File: config.mk
export PLATFORM = ihp-sg13g2
export DESIGN_NAME = clock_display_driver_flat
export DESIGN_NICKNAME = d
export VERILOG_FILES = /design/src/rtl/clock_display_driver_if.sv /design/src/rtl/clock_display_driver.sv /design/src/flat_wrapper.sv
export SDC_FILE = /design/constraint.sdc
export NUM_CORES = 1
export LEC_CHECK = 0
export BUFFER_PORTS_ARGS = -buffer_cell sg13g2_buf_2
export CORE_MARGIN = 20
export CORE_UTILIZATION = 59
export DETAILED_ROUTE_END_ITERATION = 10
export GPL_ROUTABILITY_DRIVEN = 0
export PLACE_DENSITY_LB_ADDON = 0.15
export SLEW_MARGIN = 20
export SYNTH_ARGS = -nofsm -noshare
export SYNTH_HDL_FRONTEND = slang
export SYNTH_SLANG_ARGS = --single-unit
File: constraint.sdc
create_clock -name clk -period 1.3 [get_ports clk]
set_input_delay 0.39 -clock clk [delete_from_list [all_inputs] [get_ports clk]]
set_output_delay 0.39 -clock clk [all_outputs]
set_load 0.005 [all_outputs]
File: src/rtl/clock_display_driver_if.sv
// Bundle carrying the BCD time inputs, adjust/tick controls and the
// multiplexed 7-segment drive outputs of the clock display driver.
`timescale 1ns/1ps
interface clock_display_driver_if;
    logic [1:0] hours_tenth;
    logic [3:0] hours_units;
    logic [2:0] minutes_tenth;
    logic [3:0] minutes_units;
    logic       adjust_enable_hours;
    logic       adjust_enable_minutes;
    logic       sec_tick;
    logic [3:0] anode;
    logic [6:0] seg;
    logic       dp;

    modport master (
        output hours_tenth, hours_units, minutes_tenth, minutes_units,
        output adjust_enable_hours, adjust_enable_minutes, sec_tick,
        input  anode, seg, dp
    );

    modport slave (
        input  hours_tenth, hours_units, minutes_tenth, minutes_units,
        input  adjust_enable_hours, adjust_enable_minutes, sec_tick,
        output anode, seg, dp
    );
endinterface

File: src/rtl/clock_display_driver.sv
// Four-digit multiplexed 7-segment HH:MM driver with frame-coherent input
// shadowing, adjust blinking, leading-zero suppression and a seconds colon.
`timescale 1ns/1ps
module clock_display_driver #(
    parameter int REFRESH_DIV = 100000,
    parameter int BLINK_DIV   = 25000000
) (
    input logic                   clk,
    input logic                   rst,
    clock_display_driver_if.slave bus
);
    localparam int RW = $clog2(REFRESH_DIV);
    localparam int BW = $clog2(BLINK_DIV);
    localparam logic [RW-1:0] REFRESH_LAST = RW'(REFRESH_DIV - 1);
    localparam logic [BW-1:0] BLINK_LAST   = BW'(BLINK_DIV - 1);
    localparam logic [6:0] SEG_DASH  = 7'b0111111;
    localparam logic [6:0] SEG_BLANK = 7'b1111111;

    logic [RW-1:0] refresh_cnt;
    logic [BW-1:0] blink_cnt;
    logic [1:0]    idx;
    logic          blink_phase;
    logic          colon_on;
    logic          step;
    logic          blink_tc;

    logic [1:0] hours_tenth_sh;
    logic [3:0] hours_units_sh;
    logic [2:0] minutes_tenth_sh;
    logic [3:0] minutes_units_sh;

    logic [3:0] anode_p1;
    logic [6:0] seg_p1;
    logic       dp_p1;

    logic [3:0] cur_val;
    logic [3:0] cur_max;
    logic       cur_blank;
    logic [3:0] anode_d;
    logic [6:0] seg_d;
    logic       dp_d;

    function automatic logic [6:0] glyph(input logic [3:0] v);
        case (v)
            4'd0:    glyph = 7'b1000000;
            4'd1:    glyph = 7'b1111001;
            4'd2:    glyph = 7'b0100100;
            4'd3:    glyph = 7'b0110000;
            4'd4:    glyph = 7'b0011001;
            4'd5:    glyph = 7'b0010010;
            4'd6:    glyph = 7'b0000010;
            4'd7:    glyph = 7'b1111000;
            4'd8:    glyph = 7'b0000000;
            4'd9:    glyph = 7'b0010000;
            default: glyph = SEG_DASH;
        endcase
    endfunction

    // Tens positions have tighter legal ranges than the units glyph table.
    function automatic logic [6:0] digit_seg(input logic [3:0] v, input logic [3:0] max_v);
        digit_seg = (v > max_v) ? SEG_DASH : glyph(v);
    endfunction

    assign step     = (refresh_cnt == REFRESH_LAST);
    assign blink_tc = (blink_cnt == BLINK_LAST);

    always_comb begin
        cur_val   = minutes_units_sh;
        cur_max   = 4'd9;
        cur_blank = bus.adjust_enable_minutes & blink_phase;
        case (idx)
            2'd1: begin
                cur_val   = {1'b0, minutes_tenth_sh};
                cur_max   = 4'd5;
                cur_blank = bus.adjust_enable_minutes & blink_phase;
            end
            2'd2: begin
                cur_val   = hours_units_sh;
                cur_max   = 4'd9;
                cur_blank = bus.adjust_enable_hours & blink_phase;
            end
            2'd3: begin
                cur_val   = {2'b00, hours_tenth_sh};
                cur_max   = 4'd2;
                cur_blank = (bus.adjust_enable_hours & blink_phase) | (hours_tenth_sh == 2'd0);
            end
            default: ;
        endcase
        anode_d = ~(4'b0001 << idx);
        seg_d   = cur_blank ? SEG_BLANK : digit_seg(cur_val, cur_max);
        dp_d    = ~((idx == 2'd2) & colon_on);
    end

    // Scan timing, frame snapshot and blink/colon state.
    always_ff @(posedge clk) begin
        if (rst) begin
            refresh_cnt      <= '0;
            blink_cnt        <= '0;
            idx              <= 2'd0;
            blink_phase      <= 1'b0;
            colon_on         <= 1'b1;
            hours_tenth_sh   <= '0;
            hours_units_sh   <= '0;
            minutes_tenth_sh <= '0;
            minutes_units_sh <= '0;
        end else begin
            refresh_cnt <= step ? '0 : refresh_cnt + RW'(1);
            blink_cnt   <= blink_tc ? '0 : blink_cnt + BW'(1);
            if (blink_tc)
                blink_phase <= ~blink_phase;
            if (step) begin
                idx <= idx + 2'd1;
                if (idx == 2'd3) begin
                    hours_tenth_sh   <= bus.hours_tenth;
                    hours_units_sh   <= bus.hours_units;
                    minutes_tenth_sh <= bus.minutes_tenth;
                    minutes_units_sh <= bus.minutes_units;
                end
            end
            if (bus.adjust_enable_hours | bus.adjust_enable_minutes)
                colon_on <= 1'b1;
            else if (bus.sec_tick)
                colon_on <= ~colon_on;
        end
    end

    // Output stage: one register between scan state and the pins.
    always_ff @(posedge clk) begin
        if (rst) begin
            anode_p1 <= 4'b1111;
            seg_p1   <= SEG_BLANK;
            dp_p1    <= 1'b1;
        end else begin
            anode_p1 <= anode_d;
            seg_p1   <= seg_d;
            dp_p1    <= dp_d;
        end
    end

    assign bus.anode = anode_p1;
    assign bus.seg   = seg_p1;
    assign bus.dp    = dp_p1;
endmodule
File: src/flat_wrapper.sv
// flat-port wrapper written by rule: the top's interface ports become plain ports
module clock_display_driver_flat 
#(
    parameter int REFRESH_DIV = 100000,
    parameter int BLINK_DIV   = 25000000
)
  (clk, rst, bus_hours_tenth, bus_hours_units, bus_minutes_tenth, bus_minutes_units, bus_adjust_enable_hours, bus_adjust_enable_minutes, bus_sec_tick, bus_anode, bus_seg, bus_dp);
  clock_display_driver_if bus_i ();
  input logic clk;
  input logic rst;
  input wire logic [$bits(bus_i.hours_tenth)-1:0] bus_hours_tenth;
  input wire logic [$bits(bus_i.hours_units)-1:0] bus_hours_units;
  input wire logic [$bits(bus_i.minutes_tenth)-1:0] bus_minutes_tenth;
  input wire logic [$bits(bus_i.minutes_units)-1:0] bus_minutes_units;
  input wire logic [$bits(bus_i.adjust_enable_hours)-1:0] bus_adjust_enable_hours;
  input wire logic [$bits(bus_i.adjust_enable_minutes)-1:0] bus_adjust_enable_minutes;
  input wire logic [$bits(bus_i.sec_tick)-1:0] bus_sec_tick;
  output wire logic [$bits(bus_i.anode)-1:0] bus_anode;
  output wire logic [$bits(bus_i.seg)-1:0] bus_seg;
  output wire logic [$bits(bus_i.dp)-1:0] bus_dp;
  assign bus_i.hours_tenth = bus_hours_tenth;
  assign bus_i.hours_units = bus_hours_units;
  assign bus_i.minutes_tenth = bus_minutes_tenth;
  assign bus_i.minutes_units = bus_minutes_units;
  assign bus_i.adjust_enable_hours = bus_adjust_enable_hours;
  assign bus_i.adjust_enable_minutes = bus_adjust_enable_minutes;
  assign bus_i.sec_tick = bus_sec_tick;
  assign bus_anode = bus_i.anode;
  assign bus_seg = bus_i.seg;
  assign bus_dp = bus_i.dp;
  clock_display_driver #(.REFRESH_DIV(REFRESH_DIV), .BLINK_DIV(BLINK_DIV)) u_core (.clk(clk), .rst(rst), .bus(bus_i));
endmodule
==> run_results.csv, run 1 <==
group,metric,value,unit
place,placed_cells,457,
routing,avgRoutedWirePerCell,19.8,um
routing,avgViaCountPerCell,5.24,
place,place_area,7230,um2
timing,finalSetupViolations,0,
routing,drt-total-wl,9.81,mm
min_path,hp-class,"in -> reg",
worst_setup_path,rr_endpoint,"u_core.refresh_cnt[13]$_SDFF_PP0_",
floorplanning,fp.coreArea,10100,um2
cells_and_area,area_growth,23.4,%
worst_setup_path,worst_setup_path_end_kind,"flip-flop",
global_routing,grt_max_degree,17,
clock_network,clock_latency,0.33,ns
floorplanning,dieArea,20600,um2
cells_and_area,final_cell_mix,"tiehi (71), dfrbpq_1 (69), nor2_1 (53)",
logic_synthesis,avgSynthCellArea,19.0,um2
floorplanning,rows,26,
worst_setup_path,startpoint,"u_core.refresh_cnt[2]$_SDFF_PP0_",
power_and_ir_drop,p_switching,0.000670,W
power_and_ir_drop,finalPower,0.00461,W
worst_setup_path,r2r_cells,6,
cells_and_area,layout_commonest_cell,"tiehi",
clock_network,hold_buffers,0,
cells_and_area,diodes,0,
timing,fmax,806,MHz
global_routing,grt_pass1_wl,15.4,mm
timing,post-route-period-util,0.955,
timing,skew,0.00601,ns
logic_synthesis,yosysWarnings,1,
global_routing,grt_pass1_vias,2610,
power_and_ir_drop,p_comb_frac,0.024,
outcome,violations,"fanout limit",
logic_synthesis,synthDistinctLibCells,32,
timing,slew_headroom,0.897,
job,maxCapViolations,0,
cells_and_area,instances_no_fill,495,
power_and_ir_drop,peakVddDrop,0.00748,V
clock_network,clockRootBuffer,"buf_4",
power_and_ir_drop,leakagePower,187,nW
routing,ant_nets,0,
logic_synthesis,synthCells,333,
clock_network,clockBufferDepth,2,
power_and_ir_drop,power_frac_seq,0.641,
outcome,outcome,"finished with violations",
routing,drtPass1Iterations,4,
worst_setup_path,crit_path_start_kind,"flip-flop",
floorplanning,ioPinCount,30,
cells_and_area,fin_nets,506,
cells_and_area,drive_above_1_share,0.147,
timing,max_slew.worst_pin.slew,0.258,ns
floorplanning,tap_cells,0,
clock_network,cts-buffers-inserted,17,
timing,fin_crit,1.24,ns
routing,post-route-drc-count,0,
min_path,hold_path_end,"u_core.blink_phase$_SDFFE_PP0P_",
timing,hold_slack,0.227,ns
power_and_ir_drop,swShare,0.145,
worst_setup_path,critical_path_required,1.50,ns
min_path,min_from,"rst",
routing,num_vias,2592,
timing,fin_tns_setup,0,ns
global_routing,overflow,0,
clock_network,clkSinkCount,71,
floorplanning,die_x,144,um
worst_setup_path,regToRegSetupSlack,0.06,ns
worst_setup_path,cp.arrival,1.44,ns
routing,drtIter0Drc,164,
worst_setup_path,setup.worst_path.class,"reg -> reg",
clock_network,htree_levels,4,
global_routing,antenna_found_initial,0,
floorplanning,start_util,0.625,
worst_setup_path,r2r-start,"u_core.refresh_cnt[2]$_SDFF_PP0_",
clock_network,cts_tree,"done",
logic_synthesis,seq_area_frac_synth,0.549,
min_path,holdPathStages,2,
cells_and_area,design_area,7820,um2
place,port_buffers,29,
timing,slew_viol_final,0,
worst_setup_path,path_max_fanout,8,
clock_network,clk_pin_slew,0.03,ns
timing,fanout_violations,1,
power_and_ir_drop,intPower,0.00394,W
logic_synthesis,syn_area,6340,um2
power_and_ir_drop,powerDensity,590,nW/um2
power_and_ir_drop,clockPowerShare,0.334,
global_routing,gr-usage-all-layers,0.0680,
place,post-dp-hpwl,7.26,mm
logic_synthesis,synth-seq-cells,71,
floorplanning,die_h,144,um
timing,hold_violations,0,
layout make-up:
type / instances / area (um2)
Multi-Input combinational cell: 239 / 2670
Inverter: 6 / 32.7
Timing Repair Buffer: 82 / 684
Sequential cell: 71 / 3480
Clock inverter: 9 / 49.0
Tie cell: 71 / 515
Fill cell: 432 / 2320
Clock buffer: 17 / 392
cell usage after synthesis:
cell	n	area, um2
nor3_1	4	36.3
nand3_1	19	172
and4_1	5	72.6
o21ai_1	9	81.6
a22oi_1	1	10.8
mux4_1	2	76.2
nor2b_1	17	154
or2_1	4	36.3
xnor2_1	17	247
and2_1	6	54.4
or4_1	1	14.5
inv_1	6	32.7
a21oi_1	2	18.1
nand2_1	19	138
nor4_2	3	65.3
mux2_1	17	308
nand4_1	9	98.0
nor4_1	3	32.7
nand3b_1	3	38.1
and3_1	3	38.1
nor2_1	53	385
buf_1	6	43.5
buf_4	2	29.0
nor2_2	1	10.9
buf_2	5	45.4
a221oi_1	3	43.5
buf_8	3	70.8
tiehi	1	7.26
or2_2	1	10.9
dfrbpq_1	71	3480
nand2b_1	9	81.6
xor2_1	28	406
logic make-up after synthesis:
logic type      count (synthesis)  share of synthesized area
other cells                     1                    0.00115
flops                          71                      0.549
buf+inv                        22                     0.0349
simple gates                  160                      0.227
compound gates                 15                     0.0243
xor+xnor                       45                      0.103
mux                            19                     0.0607
registers in the layout (all words and copies together), names as in the netlist:
name	count
u_core.minutes_units_sh	4
u_core.idx	2
u_core.bus.dp	1
u_core.hours_units_sh	4
u_core.hours_tenth_sh	2
u_core.colon_on	1
u_core.bus.anode	4
u_core.refresh_cnt	17
u_core.blink_phase	1
u_core.blink_cnt	25
u_core.bus.seg	7
u_core.minutes_tenth_sh	3
worst max-delay path, stage by stage, from the launching register on:
cell	delay, ns
dfrbpq_2	0.20
and4_1	0.17
buf_1	0.10
and4_2	0.27
nand4_1	0.16
xor2_1	0.13
nor2_1	0.08
power by group through the flow:
| stage | sequential [W] | clock (W) | combinational, W |
|---|---|---|---|
| after floorplan | 0.00299 | 0 | 0.0000614 |
| after global placement | 0.00298 | 0 | 0.000104 |
| after detailed placement | 0.00299 | 0 | 0.000106 |
| after CTS | 0.00296 | 0.00157 | 0.000107 |
| after global routing | 0.00296 | 0.00166 | 0.000128 |
| final | 0.00296 | 0.00154 | 0.000112 |
metrics by stage:
step                 util  worst slack (ns)
global placement    0.713            0.0183
global route        0.771          -0.00259
finish              0.771            0.0589
detailed placement  0.713           -0.0576
floorplan               -             0.112
CTS                 0.758            0.0234
routing by layer:
layer   track usage  routed length (um)  up-vias
Metal2        0.183                5770     1112
Metal5            0                  24        -
Metal4     0.000458                 249        6
Metal1            -                   -     1422
Metal3       0.0983                3760       52
how the worst max path moves through the flow:
stage	endpoint	depth (start not counted)	slack [ns]
floorplan	u_core.hours_units_sh[2]$_SDFFE_PP0P_	8	0.11
global placement	u_core.minutes_units_sh[0]$_SDFFE_PP0P_	6	0.02
detailed placement	u_core.minutes_units_sh[2]$_SDFFE_PP0P_	6	-0.06
CTS	u_core.blink_cnt[24]$_SDFF_PP0_	6	0.02
global route	u_core.refresh_cnt[13]$_SDFF_PP0_	6	-0.003
finish	u_core.refresh_cnt[13]$_SDFF_PP0_	6	0.06
repair_timing:
action	4_1_cts	5_1_grt
resized for setup	0	17
setup endpoints to repair	12	32
pin swaps	1	8
setup buffers	1	11
Note: power is estimated with default switching activity, not from simulation.
==> run 2, diff against run 1 <==
--- a/config.mk
+++ b/config.mk
@@ -5,7 +5,7 @@
 export SDC_FILE = /design/constraint.sdc
 export NUM_CORES = 1
 export LEC_CHECK = 0
-export BUFFER_PORTS_ARGS = -buffer_cell sg13g2_buf_2
+export BUFFER_PORTS_ARGS = -buffer_cell sg13g2_buf_4
 export CORE_MARGIN = 20
 export CORE_UTILIZATION = 59
 export DETAILED_ROUTE_END_ITERATION = 10
==> run_results.csv, run 2 (synthesized netlist as in run 1, its figures left out) <==
group,metric,value,unit
outcome,outcome,"finished with violations",
outcome,violations,"fanout limit",
cells_and_area,area_growth,24.7,%
routing,num_vias,2550,
cells_and_area,regMostFlops,"u_core.blink_cnt",
power_and_ir_drop,power_frac_seq,0.639,
routing,drtPass1Iterations,4,
power_and_ir_drop,powerDensity,585,nW/um2
floorplanning,dieArea,20600,um2
worst_setup_path,path_max_fanout,5,
cells_and_area,largest_register_ffs,25,
timing,skew,0.00709,ns
power_and_ir_drop,intPower,0.00396,W
power_and_ir_drop,p_comb_frac,0.028,
timing,fin_tns_setup,0,ns
timing,rsz0062_at_grt,"true",
routing,post-route-drc-count,0,
timing,fin_crit,1.25,ns
timing,max_slew.worst_pin.slew,0.265,ns
timing,slew_headroom,0.894,
timing,fanout_violations,1,
global_routing,antenna_found_initial,0,
global_routing,grt_pass1_vias,2640,
worst_setup_path,worst_setup_path_end_kind,"flip-flop",
cells_and_area,design_area,7910,um2
cells_and_area,diodes,0,
place,placed_cells,452,
routing,drt-total-wl,9.46,mm
clock_network,clockRootBuffer,"buf_4",
timing,slew_viol_final,0,
timing,hold_violations,0,
clock_network,hold_buffers,0,
power_and_ir_drop,p_switching,0.000671,W
cells_and_area,fillers,421,
clock_network,clkSinkCount,71,
routing,ant_nets,0,
worst_setup_path,cp.arrival,1.46,ns
cells_and_area,layout_commonest_cell,"tiehi",
clock_network,htree_levels,4,
floorplanning,die_h,144,um
timing,post-route-period-util,0.959,
clock_network,cts_tree,"done",
floorplanning,tap_cells,0,
cells_and_area,instances_no_fill,485,
worst_setup_path,critical_path_required,1.52,ns
routing,avgRoutedWirePerCell,19.5,um
min_path,hold_path_end,"u_core.blink_cnt[4]$_SDFF_PP0_",
worst_setup_path,rr_endpoint,"u_core.hours_units_sh[1]$_SDFFE_PP0P_",
global_routing,gr-usage-all-layers,0.0687,
global_routing,grt_pass1_wl,15.7,mm
power_and_ir_drop,clockPowerShare,0.333,
floorplanning,die_x,144,um
global_routing,grt_max_degree,17,
min_path,min_from,"rst",
min_path,hp-class,"in -> reg",
place,place_area,7360,um2
cells_and_area,final_cell_mix,"tiehi (71), dfrbpq_1 (69), nor2_1 (53)",
clock_network,clk_pin_slew,0.04,ns
clock_network,clockBufferDepth,2,
cells_and_area,drive_above_1_share,0.142,
cells_and_area,final_util,0.779,
place,port_buffers,29,
power_and_ir_drop,peakVddDrop,0.0114,V
worst_setup_path,regToRegSetupSlack,0.05,ns
worst_setup_path,setup.worst_path.class,"reg -> reg",
worst_setup_path,crit_path_start_kind,"flip-flop",
floorplanning,fp.coreArea,10100,um2
worst_setup_path,r2r-start,"u_core.refresh_cnt[11]$_SDFF_PP0_",
min_path,holdPathStages,2,
floorplanning,ioPinCount,30,
clock_network,cts-buffers-inserted,17,
routing,avgViaCountPerCell,5.26,
global_routing,overflow,0,
place,post-dp-hpwl,7.25,mm
job,maxCapViolations,0,
power_and_ir_drop,leakagePower,186,nW
timing,fmax,802,MHz
timing,hold_slack,0.225,ns
clock_network,clock_latency,0.33,ns
routing,drtIter0Drc,182,
floorplanning,start_util,0.625,
floorplanning,rows,26,
timing,finalSetupViolations,0,
cells_and_area,fin_nets,496,
worst_setup_path,r2r_cells,6,
power_and_ir_drop,swShare,0.145,
[run 2: power groups by stage]
stage	combinational [W]	clock [W]	sequential (W)
6_report	0.000127	0.00154	0.00296
5_1_grt	0.000143	0.00167	0.00296
4_1_cts	0.000123	0.00157	0.00296
3_5_place_dp	0.000122	0	0.00299
3_3_place_gp	0.000120	0	0.00299
2_1_floorplan	0.0000614	0	0.00299
[run 2: worst max-delay path by stage]
stage | from | endpoint | slack, ns | cells past startpoint
after floorplan | u_core.refresh_cnt[1]$_SDFF_PP0_ | u_core.hours_units_sh[2]$_SDFFE_PP0P_ | 0.11 | 8
after global placement | u_core.refresh_cnt[5]$_SDFF_PP0_ | u_core.minutes_units_sh[0]$_SDFFE_PP0P_ | 0.03 | 6
after detailed placement | u_core.refresh_cnt[13]$_SDFF_PP0_ | u_core.minutes_units_sh[0]$_SDFFE_PP0P_ | 0.02 | 6
after CTS | u_core.refresh_cnt[13]$_SDFF_PP0_ | u_core.hours_units_sh[1]$_SDFFE_PP0P_ | 0.02 | 6
after global routing | u_core.refresh_cnt[11]$_SDFF_PP0_ | u_core.minutes_tenth_sh[0]$_SDFFE_PP0P_ | -0.02 | 6
final | u_core.refresh_cnt[11]$_SDFF_PP0_ | u_core.hours_units_sh[1]$_SDFFE_PP0P_ | 0.05 | 6
[run 2: through the flow]
stage	power, W	worst slack [ns]
after floorplan	0.00305	0.112
after global placement	0.00310	0.0293
after detailed placement	0.00311	0.0186
after CTS	0.00465	0.0243
after global routing	0.00477	-0.0180
final	0.00463	0.0527
[run 2: layout make-up]
type                    instances  area [um2]  share of cell area
tie cells                      71         515              0.0652
clock inverters                 9        49.0             0.00620
inverters                       6        32.7             0.00413
clock buffers                  17         392              0.0496
multi-input cells             239        2670               0.337
repair buffers                 72         767              0.0971
flip-flops and latches         71        3480               0.440
[run 2: worst max-delay path, cell delays in order, from the launching register on]
cell      delay [ns]
dfrbpq_2        0.19
or2_1           0.13
nor4_2          0.17
nand4_1         0.21
buf_2           0.17
mux2_1          0.16
nor2b_2         0.10
[run 2: timing repair]
item / CTS / global route
endpoints found under the hold margin: 0 / 0
pin swaps: 0 / 6
resized for setup: 1 / 13
endpoints found under the setup margin: 8 / 48
setup buffers: 0 / 7
[run 2: routing by layer]
layer | part of all wire | GRT usage | wire length [um] | vias up
Metal4 | 0.021 | 0 | 198 | 0
Metal5 | 0 | 0 | 0 | -
Metal2 | 0.58 | 0.184 | 5530 | 1104
Metal3 | 0.39 | 0.101 | 3730 | 44
Metal1 | - | - | - | 1402
